### config.mk
export PLATFORM = asap7
export DESIGN_NAME = divider_seq
export DESIGN_NICKNAME = d
export VERILOG_FILES = /design/src/rtl/alu_pkg.sv /design/src/rtl/div_step.sv /design/src/rtl/divider_seq.sv
export SDC_FILE = /design/constraint.sdc
export NUM_CORES = 1
export LEC_CHECK = 0
export ABC_CLOCK_PERIOD_IN_PS = 490
export BUFFER_PORTS_ARGS = -buffer_cell BUFx4_ASAP7_75t_R
export CAP_MARGIN = 20
export CORE_ASPECT_RATIO = 2
export CORE_MARGIN = 2
export CORE_UTILIZATION = 45
export CORNER = BC
export DETAILED_ROUTE_END_ITERATION = 8
export GPL_ROUTABILITY_DRIVEN = 0
export HOLD_SLACK_MARGIN = 12.0
export PLACE_DENSITY = 0.66
export SLEW_MARGIN = 10
export SYNTH_ARGS = -nofsm -noshare
export SYNTH_HDL_FRONTEND = slang
export SYNTH_HIERARCHICAL = 1
export SYNTH_MINIMUM_KEEP_SIZE = 0
export SYNTH_SLANG_ARGS = --single-unit
### constraint.sdc
# times in ps, capacitances in fF
create_clock -name clk -period 490 [get_ports clk]
set_clock_uncertainty 20 [all_clocks]
set_input_delay 49 -clock clk [delete_from_list [all_inputs] [get_ports clk]]
set_output_delay 49 -clock clk [all_outputs]
set_load 5 [all_outputs]
### src/rtl/alu_pkg.sv
// Shared ALU definitions: divider state encoding, width helper and default operand width.
package alu_pkg;

    localparam int BITS_DEFAULT = 16;

    typedef enum logic [1:0] {
        IDLE,
        CALC,
        DONE
    } div_state_e;

    // Ceiling log2, same rounding as the multiplier helper ($clog2-equivalent).
    function automatic int log2(input int value);
        int result;
        result = 0;
        while ((1 << result) < value) begin
            result = result + 1;
        end
        return result;
    endfunction

endpackage

### src/rtl/div_step.sv
// One combinational restoring-division step: shift in the next dividend bit, trial-subtract the divisor.
module div_step
    import alu_pkg::*;
#(
    parameter int BITS = BITS_DEFAULT
) (
    input  logic [BITS-1:0] rem_in,
    input  logic            next_bit,
    input  logic [BITS-1:0] divisor,
    output logic [BITS-1:0] rem_out,
    output logic            q_bit
);

    logic [BITS:0] trial;
    logic [BITS:0] diff;

    // rem_in < divisor always holds, so the top bit of diff is a reliable sign of the trial subtraction.
    always_comb begin
        trial   = {rem_in, next_bit};
        diff    = trial - {1'b0, divisor};
        q_bit   = ~diff[BITS];
        rem_out = q_bit ? diff[BITS-1:0] : trial[BITS-1:0];
    end

endmodule

### src/rtl/divider_seq.sv
// Sequential radix-2 restoring divider with sign-magnitude interface and start/done handshake.
module divider_seq
    import alu_pkg::*;
#(
    parameter int BITS = BITS_DEFAULT
) (
    input  logic            clk,
    input  logic            rst,
    input  logic            start,
    input  logic [BITS-1:0] A,
    input  logic [BITS-1:0] B,
    input  logic            Sign_a,
    input  logic            Sign_b,
    output logic [BITS-1:0] Q,
    output logic [BITS-1:0] R,
    output logic            Turn,
    output logic            R_sign,
    output logic            Div_zero,
    output logic            busy,
    output logic            done
);

    localparam int CNT_W = (log2(BITS) < 1) ? 1 : log2(BITS);

    div_state_e      state_q, state_d;
    logic [CNT_W-1:0] count_q, count_d;
    logic [BITS-1:0] shift_q, shift_d;
    logic [BITS-1:0] divisor_q, divisor_d;
    logic [BITS-1:0] rem_q, rem_d;
    logic [BITS-1:0] quot_q, quot_d;
    logic [BITS-1:0] remout_q, remout_d;
    logic            turn_q, turn_d;
    logic            r_sign_q, r_sign_d;
    logic            div_zero_q, div_zero_d;

    logic [BITS-1:0] step_rem;
    logic            step_bit;

    div_step #(.BITS(BITS)) u_step (
        .rem_in   (rem_q),
        .next_bit (shift_q[BITS-1]),
        .divisor  (divisor_q),
        .rem_out  (step_rem),
        .q_bit    (step_bit)
    );

    always_comb begin
        state_d    = state_q;
        count_d    = count_q;
        shift_d    = shift_q;
        divisor_d  = divisor_q;
        rem_d      = rem_q;
        quot_d     = quot_q;
        remout_d   = remout_q;
        turn_d     = turn_q;
        r_sign_d   = r_sign_q;
        div_zero_d = div_zero_q;

        case (state_q)
            IDLE, DONE: begin
                state_d = IDLE;
                if (start) begin
                    turn_d   = Sign_a ^ Sign_b;
                    r_sign_d = Sign_a;
                    if (B == '0) begin
                        quot_d     = '1;
                        remout_d   = A;
                        div_zero_d = 1'b1;
                        state_d    = DONE;
                    end else begin
                        shift_d    = A;
                        divisor_d  = B;
                        rem_d      = '0;
                        count_d    = CNT_W'(BITS - 1);
                        div_zero_d = 1'b0;
                        state_d    = CALC;
                    end
                end
            end
            CALC: begin
                shift_d = {shift_q[BITS-2:0], step_bit};
                rem_d   = step_rem;
                if (count_q == '0) begin
                    quot_d   = {shift_q[BITS-2:0], step_bit};
                    remout_d = step_rem;
                    state_d  = DONE;
                end else begin
                    count_d = count_q - CNT_W'(1);
                end
            end
            default: state_d = IDLE;
        endcase
    end

    always_ff @(posedge clk) begin
        if (rst) begin
            state_q    <= IDLE;
            count_q    <= '0;
            shift_q    <= '0;
            divisor_q  <= '0;
            rem_q      <= '0;
            quot_q     <= '0;
            remout_q   <= '0;
            turn_q     <= 1'b0;
            r_sign_q   <= 1'b0;
            div_zero_q <= 1'b0;
        end else begin
            state_q    <= state_d;
            count_q    <= count_d;
            shift_q    <= shift_d;
            divisor_q  <= divisor_d;
            rem_q      <= rem_d;
            quot_q     <= quot_d;
            remout_q   <= remout_d;
            turn_q     <= turn_d;
            r_sign_q   <= r_sign_d;
            div_zero_q <= div_zero_d;
        end
    end

    assign Q        = quot_q;
    assign R        = remout_q;
    assign Turn     = turn_q;
    assign R_sign   = r_sign_q;
    assign Div_zero = div_zero_q;
    assign busy     = (state_q == CALC);
    assign done     = (state_q == DONE);

endmodule

After elaboration in Yosys (flattened, before gate mapping). Index checks and enable logic that the tools add are counted.

Reductions and logical operators: 10. Equality and inequality tests: 7. Add/subtract/negate cells: 2. Mux-type cells: 24. Bitwise logic cells: 3.

Operator list (count): 16-bit 2-to-1 mux (11); 16-bit one-hot mux with 2 select lines (4); 17-bit by 16-bit subtractor with 17-bit output (1); 16-bit zero test (1); 4-bit 2-to-1 mux (3); 2-bit != test (second input constant) (4); 4-bit one-hot mux with 2 select lines (1); 4-bit AND reduction (2); 2-bit 2-to-1 mux (3); 3-bit AND reduction (2); 4-bit zero test (1); 2-bit one-hot mux with 2 select lines (1); 4-bit by 1-bit subtractor with 4-bit output (second input constant) (1); 2-bit by 1-bit == test with 1-bit output (second input constant) (1); 2-bit == test (second input constant) (1); 2-bit zero test (1); 2-bit by 1-bit != test with 1-bit output (second input constant) (1); 1-bit inverter (2); 2-bit AND reduction (1); 2-bit nonzero test (1); 2-bit OR reduction (1); 1-bit 2-to-1 mux (1); 1-bit XOR (1).

Word-level logic and storage cells: 56. Output and inout bits: 37. Input bits: 37. Bits in registers: 89.

Longest topological paths before layout. Gate-level depths: netlist (run 1).

Word-level depth: 4. Gate-level depth with buffers: 16.

Modules after synthesis. Netlist (run 1), hierarchy kept.

Modules (own cells, without submodules): divider_seq (sequential area each 25.952 um^2, times used 1, area each 61.076 um^2, cells an instance 440); div_step (sequential area each 0.000 um^2, times used 1, area each 21.010 um^2, cells an instance 183).

Worst setup path after synthesis (run 1). No wires, ideal clock.

Path kind: reg-to-reg. Start point: register shift_q[15]. End point: register remout_q[1], in the netlist R[1]. Data required time: 459.9 ps. Period minus slack after synthesis: 352.2 ps. Cell stages (with the launch flop): 17. Library setup time: 10.1 ps. Data arrival time: 322.1 ps. Path slack: 137.8 ps. Buffers on the path: 1. Cell sequence: DFFHQNx1 > INVx1 > INVx1 > AND2x2 > FAx1 > INVx1 > MAJx2 > AO211x2 > NAND3x1 > AO221x1 > AO21x2 > BUFx12f > AND2x2 > AO21x2 > AND3x1 > AO221x2 > OA211x2.

Word-level cells in the longest chain between the ends: 4.

RTL lines: from (decl) (RTL line divider_seq.sv:27) `logic [BITS-1:0] shift_q, shift_d;`; from (signal assigned) (RTL line divider_seq.sv:110) `shift_q <= shift_d;`; 17-bit by 16-bit subtractor with 17-bit output (RTL line div_step.sv:20) `diff = trial - {1'b0, divisor};`; 16-bit 2-to-1 mux (RTL line div_step.sv:22) `rem_out = q_bit ? diff[BITS-1:0] : trial[BITS-1:0];`; named net step_rem[1] (RTL line divider_seq.sv:36) `logic [BITS-1:0] step_rem;`; 16-bit 2-to-1 mux (RTL line divider_seq.sv:83) `if (count_q == '0) begin`; 16-bit one-hot mux with 2 select lines (RTL line divider_seq.sv:59) `case (state_q)`; to (signal assigned) (RTL line divider_seq.sv:114) `remout_q <= remout_d;`; to (decl) (RTL line divider_seq.sv:31) `logic [BITS-1:0] remout_q, remout_d;`.

The timed path passes the listed nets, and every way through them passes these cells. The select of a mux whose other input is x is not followed. A chain may end at the register's enable or synchronous reset.

Worst setup path after layout (run 1). Ends and elaborated chain as after synthesis.

==> impl_metrics.py, run 1 <==
metrics = {
    "timing": {
        "fmax_mhz": 2650,
        "worst_pin_slew_ps": 217,
        "setup_violations": 0,
        "rsz0062_at_grt": "no",
        "maxSlewViolCount": 0,
        "period_share_pct": 77.1,
        "fin_crit_ps": 378,
        "slew_headroom_pct": 32.3,
        "hold_viol": 0,
        "setup_tns_ps": 0,
    },
    "synth": {
        "ys_seq_area_share_pct": 31.6,
        "yosysUniqueCellTypes": 48,
        "yosys_most_used_dff": "DFFHQNx1",
        "ys_warn_count": 33,
        "syn_avg_cell_area_um2": 0.132,
        "synthesis.instances": 623,
        "ys_seq_elements": 89,
        "syn-num-nets": 661,
        "synthesis.area_um2": 82.1,
        "async_flop_share_pct": 0,
    },
    "route": {
        "wl_m3_um": 939,
        "drc": 0,
        "drtIter0Drc": 188,
        "ant_nets": 0,
        "avgViaCountPerCell": 7.17,
        "routed_wirelength_um": 1850,
        "wire_per_inst_um": 2.21,
        "route.m4.wl_um": 177,
        "dr.pass1.iters": 4,
        "route.vias.total": 5993,
        "m2_length_um": 679,
    },
    "worst_setup_path": {
        "worstPathRequired_ps": 518,
        "path_cells": "INVx1 > INVx1 > AND2x2 > FAx1 > INVx1 > MAJx2 > AO211x2 > NAND3x1 > AO221x1 > AO21x2 > INVx1 > AO21x2 > AND3x1 > AO221x2 > OA211x2",
        "critPathLaunchType": "register",
        "worstPathMaxFanout": 17,
        "crit_arrival_ps": 406,
        "cpPeakStageDelay_ps": 43,
        "crit_top_cell": "INVx1",
        "endpoint_kind": "register",
        "path_buf_inv": 4,
        "slowest_stage": "DFFHQNx1",
        "path_class": "register to register",
        "critical_path.top_delay_family": "compound AO/OA/AOI/OAI gates",
    },
    "final_layout": {
        "fin_area_um2": 94.1,
        "area_growth_pct": 14.6,
        "fin_nets": 729,
        "num_antenna_cells": 0,
        "layout-drive-gt1-share_pct": 40.4,
        "layout.cells.non_filler": 836,
    },
    "clock_tree": {
        "cts_hold_buffers": 18,
        "cts_setup_buffers": 0,
        "cts_resized": 0,
        "cts_tree": "done",
        "clock_path_buffers": 2,
        "htreeDepth": 3,
        "ctsRootBufferMaster": "BUFx4",
        "clk_pin_slew_ps": 23,
        "cts_num_sinks": 89,
        "clk_latency_ps": 51,
        "cts_buffers": 9,
    },
    "global_route": {
        "grt_pass1_wl_um": 2870,
        "grt_max_degree": 58,
        "first_global_vias": 5537,
        "grt_usage_pct": 7.07,
        "grt-ovfl-total": 0,
    },
    "power_and_ir_drop": {
        "power.density_nw_per_um2": 8380,
        "p_int_uw": 528,
        "p_seq_share_pct": 40.8,
        "p_leak_nw": 58.4,
        "clkPwrFrac_pct": 26.7,
        "peakVddDrop_v": 0.00355,
        "combPwrFrac_pct": 32.5,
        "switching_share_pct": 33.0,
        "p_switching_uw": 260,
    },
    "run": {
        "cap_violations": 0,
    },
    "hold_path": {
        "hp-class": "input pin to register",
    },
    "die": {
        "num_io_pins": 74,
        "start_util_pct": 46.0,
        "dieArea_um2": 313,
        "row_count": 70,
        "core_area_um2": 179,
        "fp.dieW_um": 13.6,
        "fp.dieH_um": 23.1,
    },
    "outcome": {
        "status": "finished clean",
    },
    "place": {
        "dp_hpwl_um": 1370,
        "port_buffers": 73,
        "placed_area_um2": 89.9,
        "place_inst": 796,
    },
}
-- logic make-up (layout without fill, tap and decap cells) --
group	Yosys count	count (layout)	share of synthesized area, %
compound gates	228	228	35.6
buf+inv	151	224	10.8
simple gates	107	107	12.5
flops	89	89	31.6
xor+xnor	42	42	8.45
fa+ha+maj	6	6	1.05
-- layout make-up --
| cell class | count | area, um^2 |
|---|---|---|
| Inverter | 104 | 4.56 |
| Tap cell | 140 | 4.08 |
| Sequential cell | 89 | 26.0 |
| Multi-Input combinational cell | 383 | 47.3 |
| Fill cell | 929 | 84.5 |
| Timing Repair Buffer | 104 | 9.81 |
| Clock buffer | 11 | 1.59 |
| Clock inverter | 5 | 0.816 |
-- cell usage after synthesis (2+ instances only) --
cell type,instances,share of area (%)
BUFx3,7,0.75
OAI21x1,5,0.71
NOR2x1,6,0.64
XNOR2x1,13,2.8
AO21x1,30,3.2
OAI22x1,2,0.36
XOR2x2,4,0.78
BUFx4f,2,0.28
AND3x1,22,2.3
BUFx2,32,2.8
BUFx12f,2,0.64
OA21x2,25,3.1
OR2x2,3,0.32
AOI221x1,16,4.0
INVx1,103,5.5
AO221x1,18,3.2
OR4x1,5,0.62
AND4x1,5,0.62
AO21x2,3,0.37
MAJx2,5,0.80
OR4x2,2,0.28
XNOR2x2,24,4.7
OR3x1,5,0.53
OR2x4,3,0.43
AO32x1,17,2.4
AOI211x1,18,3.8
AO31x2,3,0.85
AND2x2,19,2.0
BUFx6f,4,0.71
DFFHQNx1,89,32
AO22x1,2,0.32
OA211x2,55,7.8
NOR2x2,3,0.53
AOI21x1,24,3.4
AO221x2,6,1.2
NAND3x1,2,0.39
NAND2x1,28,3.0
-- registers in the layout, indices dropped and copies added (netlist names) --
signal / cells
divisor_q: 16
state_q: 2
shift_q: 16
rem_q: 16
Turn: 1
R_sign: 1
Div_zero: 1
R: 16
Q: 16
count_q: 4
-- final timing paths --
kind | from | to | slack [ps] | cells past startpoint
max reg2reg | shift_q[15] | R[1] | 112 | 15
min | rst | state_q[0] | 13 | 3
max | shift_q[15] | R[1] | 112 | 15
min reg2reg | Q[3] | Q[3] | 20 | 1
-- per-layer routing --
metal | up-vias | GRT usage (%) | share of wire [%]
M7 | - | 0 | 0
M6 | 0 | 0 | 0
M5 | 0 | 1.72 | 2.9
M4 | 41 | 2.47 | 9.6
M3 | 346 | 14.8 | 51
M2 | 3285 | 15.1 | 37
M1 | 2321 | - | -
-- per-stage QoR --
step	hold WS [ps]	utilization (%)	total power, mW	worst slack (ps)
floorplan	17.9	-	0.544	138
global placement	19.4	50.4	0.584	113
detailed placement	19.3	50.4	0.584	110
CTS	12.1	52.4	0.788	114
global route	12.1	52.7	0.809	99.1
finish	13.2	52.7	0.788	112
-- power by group through the flow --
stage | clock network (mW) | registers, mW | logic, mW
floorplan | 0 | 0.331 | 0.214
global placement | 0 | 0.333 | 0.251
detailed placement | 0 | 0.333 | 0.252
finish | 0.210 | 0.322 | 0.256
CTS | 0.211 | 0.322 | 0.256
global route | 0.219 | 0.323 | 0.266
-- worst min-delay path, cell delays in order --
cell	delay (ps)
BUFx2	10
BUFx4	25
NOR2x1	12
-- placed cells by master, fill, tap and decap left out, types with 18 or more instances in the layout --
master    Yosys  layout
DFFHQNx1     89      89
BUFx2        32      24
AND3x1       22      22
AND2x2       19      19
OA21x2       25      25
AOI21x1      24      24
OA211x2      55      55
AOI211x1     18      18
NAND2x1      28      28
BUFx4         0      82
AO221x1      18      18
AO21x1       30      30
XNOR2x2      24      24
INVx1       103     103
No activity file was read; power rests on OpenSTA's default activity.
==> run 2: changes to the inputs <==
- ABC_CLOCK_PERIOD_IN_PS: 490 -> 320
- PLACE_DENSITY: 0.66 -> 0.68
- clock period: 490 -> 320 ps (I/O delays scaled with it)
==> run 2 against run 1 <==
Largest cell class unchanged. Flip-flop and latch count unchanged. Wire length is 7.1% higher. Critical path type unchanged. The run now ends with negative setup slack unresolved. Global-route usage grew 0.62 points. Clock power increased by 54%. Sequential share of layout area down 3.1 points. Cell area grew 12%. Largest power group unchanged. Register-to-register slack worse by 130 ps. Non-clock buffer count increased by 129.
==> impl_metrics.py, run 2 (synthesis results as in run 1) <==
metrics = {
    "route": {
        "dr.pass1.iters": 4,
        "route.vias.total": 6539,
        "drc": 0,
        "avgViaCountPerCell": 6.78,
        "wl_m3_um": 1070,
        "m2_length_um": 717,
        "route.m4.wl_um": 154,
        "drtIter0Drc": 188,
        "routed_wirelength_um": 1980,
        "ant_nets": 0,
        "wire_per_inst_um": 2.05,
    },
    "final_layout": {
        "regArea_um2": 26.0,
        "mostFrequentLayoutCells": "INVx1 (101), DFFHQNx1 (89), BUFx4 (82), BUFx2 (79), BUFx3 (72)",
        "utilization_pct": 59.3,
        "num_antenna_cells": 0,
        "fin_nets": 858,
        "area_growth_pct": 29.0,
        "layout-drive-gt1-share_pct": 50.2,
        "n_fill_cell": 971,
        "final_common_cell": "INVx1",
        "multi_input_area_um2": 47.6,
    },
    "timing": {
        "maxSlewViolCount": 0,
        "period_share_pct": 106,
        "worst_pin_slew_ps": 115,
        "slew_headroom_pct": 63.9,
        "hold_viol": 0,
        "setup_ws_ps": -19.0,
        "fin_crit_ps": 339,
        "rsz0062_at_grt": "yes",
        "fmax_mhz": 2950,
        "worst_hold_slack_ps": 13.3,
        "setup_violations": 20,
    },
    "global_route": {
        "grt_pass1_wl_um": 3130,
        "grt_usage_pct": 7.69,
        "grt_max_degree": 45,
        "first_global_vias": 6184,
        "grt-ovfl-total": 0,
    },
    "clock_tree": {
        "htreeDepth": 3,
        "cts_buffers": 9,
        "clock_path_buffers": 2,
        "ctsRootBufferMaster": "BUFx4",
        "cts_tree": "done",
        "cts_num_sinks": 89,
        "clk_latency_ps": 51,
        "clk_pin_slew_ps": 25,
    },
    "die": {
        "fp.dieW_um": 13.6,
        "start_util_pct": 46.0,
        "row_count": 70,
        "fp.dieH_um": 23.1,
        "core_area_um2": 179,
        "num_io_pins": 74,
        "dieArea_um2": 313,
    },
    "power_and_ir_drop": {
        "combPwrFrac_pct": 35.8,
        "p_seq_share_pct": 38.8,
        "p_switching_uw": 416,
        "clkPwrFrac_pct": 25.4,
        "power.density_nw_per_um2": 12000,
        "peakVddDrop_v": 0.00627,
        "switching_share_pct": 32.6,
        "p_leak_nw": 70.4,
        "total_power_mw": 1.27,
        "p_int_uw": 857,
    },
    "place": {
        "port_buffers": 73,
        "dp_hpwl_um": 1490,
    },
    "worst_setup_path": {
        "critical_path.top_delay_family": "compound AO/OA/AOI/OAI gates",
        "critPathLaunchType": "register",
        "worstPathRequired_ps": 342,
        "cpPeakStageDelay_ps": 42,
        "endpoint_kind": "register",
        "path_buf_inv": 4,
        "path_class": "register to register",
        "crit_arrival_ps": 361,
        "worstPathMaxFanout": 5,
        "path_cells": "INVx1 > INVx2 > AND2x4 > FAx1 > INVx1 > MAJx2 > AO211x2 > NAND3x1 > AO221x1 > AO21x2 > BUFx6f > AO21x1 > XNOR2x2 > AND3x1 > AO221x1 > OA211x2",
        "slowest_stage": "DFFHQNx1",
    },
    "outcome": {
        "status": "complete, but fails checks",
        "violations": "negative setup slack",
    },
    "hold_path": {
        "hp-class": "input pin to register",
    },
    "run": {
        "cap_violations": 0,
    },
}
## run 2: cell count changes in the layout (fill, tap and decap cells not counted), sizes merged
| cell | delta |
|---|---|
| BUF | +129 |
| CKINVDC | +2 |
| INV | -2 |
## run 2: cell type report
cell class	instances	share of cell area [%]
multi-input cells	383	44.9
flip-flops and latches	89	24.5
repair buffers	233	19.7
inverters	104	4.34
well taps	140	3.86
clock buffers	11	1.50
clock inverters	5	1.17
## run 2: final timing paths
kind                              endpoint        start  cells after the start  slack, ps
worst max-delay path                  R[6]  shift_q[15]                     16        -19
worst min-delay path            shift_q[1]         A[1]                      4         13
worst max register to register        R[6]  shift_q[15]                     16        -19
worst min register to register       Q[10]        Q[10]                      1         20
## run 2: through the flow
step | cells | TNS (ps) | setup WS (ps) | cell area [um^2]
detailed placement | 866 | -281 | -22.9 | 96.7
floorplan | 623 | -238 | -23.7 | 82.2
CTS | 959 | -183 | -16.7 | 105
global route | 965 | -491 | -30.9 | 106
finish | 965 | -228 | -19.0 | 106
global placement | 866 | -227 | -19.7 | 96.7
## run 2: worst register-to-register path: stages, from the launching register on
cell and delay (ps):
DFFHQNx1 42, INVx1 9, INVx2 7, AND2x4 14, FAx1 16, INVx1 11, MAJx2 20, AO211x2 25
NAND3x1 10, AO221x1 23, AO21x2 26, BUFx6f 18, AO21x1 17, XNOR2x2 21, AND3x1 20, AO221x1 16
OA211x2 20
## run 2: what timing repair did
action,4_1_cts,5_1_grt
gates cloned,0,0
setup buffers,2,2
endpoints found under the hold margin,70,4
setup endpoints to repair,18,29
hold buffers,75,4
pin swaps,9,6
gates resized for setup,3,1
## run 2: power by group through the flow
stage | clock (mW) | combinational (mW) | sequential (mW)
final | 0.324 | 0.455 | 0.494
after global routing | 0.339 | 0.474 | 0.496
after CTS | 0.325 | 0.452 | 0.494
after detailed placement | 0 | 0.424 | 0.511
after global placement | 0 | 0.422 | 0.510
after floorplan | 0 | 0.328 | 0.506
## run 2: routing by layer
layer  vias to the layer above  GRT usage (%)  part of all wire [%]
M2                        3635           16.3                    36
M1                        2580              -                     -
M3                         288           16.9                    54
M7                           -              0                     0
M5                           0           1.60                   2.2
M6                           0              0                     0
M4                          36           2.19                   7.8
==> run 3: changes to the inputs <==
- CAP_MARGIN: 20 -> default
- TNS_END_PERCENT: default -> 30
==> run 3 against run 2 <==
The run still ends with negative setup slack unresolved. Cell area down 0.17%. Global-route usage up 0.051 points. First-iteration DRC count up 1.6%. Final cell count down 0.10%. Combinational power up 1%. Non-clock buffer count down 1. Die area unchanged. Sequential share of layout area about the same. Critical path type unchanged. Largest power group unchanged.
==> impl_metrics.py, run 3 (synthesis results as in run 1) <==
metrics = {
    "outcome": {
        "status": "complete, but fails checks",
        "violations": "negative setup slack",
    },
    "hold_path": {
        "min_from": "A[4]",
        "min_to": "shift_q[4]",
        "whs_path_depth": 4,
        "hp-class": "input pin to register",
    },
    "place": {
        "dp_hpwl_um": 1510,
        "port_buffers": 73,
        "placed_area_um2": 96.6,
    },
    "clock_tree": {
        "ctsRootBufferMaster": "BUFx4",
        "clk_pin_slew_ps": 24,
        "clock_path_buffers": 2,
        "cts_num_sinks": 89,
        "clk_latency_ps": 50,
        "cts_tree": "done",
        "cts_buffers": 9,
        "htreeDepth": 3,
    },
    "worst_setup_path": {
        "worstPathRequired_ps": 341,
        "worstPathMaxFanout": 5,
        "ff2ff_path_depth": 16,
        "critPathLaunchType": "register",
        "r2r_start": "shift_q[15]",
        "crit_arrival_ps": 365,
        "path_class": "register to register",
        "rr_endpoint": "R[6]",
        "endpoint_kind": "register",
        "r2r_slack_ps": -24,
    },
    "final_layout": {
        "fin_area_um2": 106,
        "area_growth_pct": 28.7,
        "fin_nets": 857,
        "layout-drive-gt1-share_pct": 50.1,
        "num_antenna_cells": 0,
        "final_common_cell": "INVx1",
        "mostFrequentLayoutCells": "INVx1 (100), DFFHQNx1 (89), BUFx4 (82), BUFx2 (77), BUFx3 (74)",
    },
    "timing": {
        "setup_tns_ps": -303,
        "slew_headroom_pct": 64.7,
        "hold_viol": 0,
        "worst_pin_slew_ps": 113,
        "setup_ws_ps": -23.7,
        "rsz0062_at_grt": "yes",
        "fin_crit_ps": 344,
        "period_share_pct": 107,
        "setup_violations": 20,
        "maxSlewViolCount": 0,
        "fmax_mhz": 2910,
    },
    "global_route": {
        "first_global_vias": 6205,
        "grt_max_degree": 55,
        "grt_usage_pct": 7.74,
        "grt-ovfl-total": 0,
        "grt_pass1_wl_um": 3140,
    },
    "die": {
        "row_count": 70,
        "start_util_pct": 46.0,
        "fp.dieH_um": 23.1,
        "core_area_um2": 179,
        "dieArea_um2": 313,
        "num_io_pins": 74,
        "fp.dieW_um": 13.6,
    },
    "run": {
        "cap_violations": 0,
    },
    "route": {
        "m2_length_um": 708,
        "route.vias.total": 6489,
        "routed_wirelength_um": 2020,
        "drc": 0,
        "drtIter0Drc": 191,
        "wl_m3_um": 1090,
        "wire_per_inst_um": 2.10,
        "avgViaCountPerCell": 6.73,
        "dr.pass1.iters": 4,
        "ant_nets": 0,
        "route.m4.wl_um": 174,
    },
    "power_and_ir_drop": {
        "power.density_nw_per_um2": 12200,
        "p_leak_nw": 70.3,
        "peakVddDrop_v": 0.00462,
    },
}
## run 3: what timing repair did
item,in CTS,in global routing
endpoints found under the hold margin,70,6
setup buffers,3,2
hold buffers,70,6
gates resized for setup,4,4
setup endpoints to repair,16,32
pin swaps,3,6
gates cloned,1,0
## run 3: metrics by stage
stage	std cells	hold slack [ps]	util [%]	total power, mW	worst slack [ps]
after global routing	964	12.2	59.2	1.32	-30.6
after CTS	956	12.3	58.7	1.29	-17.6
final	964	14.1	59.2	1.29	-23.7
after detailed placement	866	19.4	54.1	0.936	-22.1
after floorplan	623	17.0	-	0.834	-23.7
after global placement	866	19.1	54.1	0.933	-18.4
## run 3: layout make-up
class	instances	area, um^2
fillers	978	72.9
multi-input cells	383	47.6
flip-flops and latches	89	26.0
repair buffers	232	20.7
inverters	104	4.61
well taps	140	4.08
clock buffers	12	1.87
clock inverters	4	0.846
## run 3: how the worst max path moves through the flow
stage | startpoint | end | slack (ps) | cells after the start
floorplan | shift_q[15] | R[1] | -24 | 16
global placement | shift_q[15] | R[6] | -18 | 16
detailed placement | shift_q[15] | R[6] | -22 | 16
CTS | shift_q[15] | R[14] | -18 | 16
global route | shift_q[15] | R[6] | -31 | 16
finish | shift_q[15] | R[6] | -24 | 16
## run 3: worst max-delay path: stages, from the launching register on
cell and delay (ps):
DFFHQNx1 42, INVx1 9, INVx2 8, AND2x4 15
FAx1 16, INVx1 11, MAJx2 20, AO211x2 25
NAND3x1 10, AO221x1 22, AO21x2 25, BUFx6f 18
AO21x1 17, XNOR2x2 20, AND3x1 20, AO221x1 16
OA211x2 20
## run 3: routing by layer
layer | vias to the layer above | track usage (%) | share of wire [%]
M7 | - | 0 | 0
M6 | 0 | 0 | 0
M5 | 0 | 1.84 | 2.5
M4 | 47 | 2.16 | 8.6
M3 | 353 | 17.4 | 54
M2 | 3515 | 15.7 | 35
M1 | 2574 | - | -
## run 3: report_power, final
| group | internal (mW) | switching, mW |
|---|---|---|
| Combinational | 0.245 | 0.216 |
| Clock | 0.166 | 0.171 |
| Sequential | 0.468 | 0.0250 |
| Total | 0.879 | 0.412 |
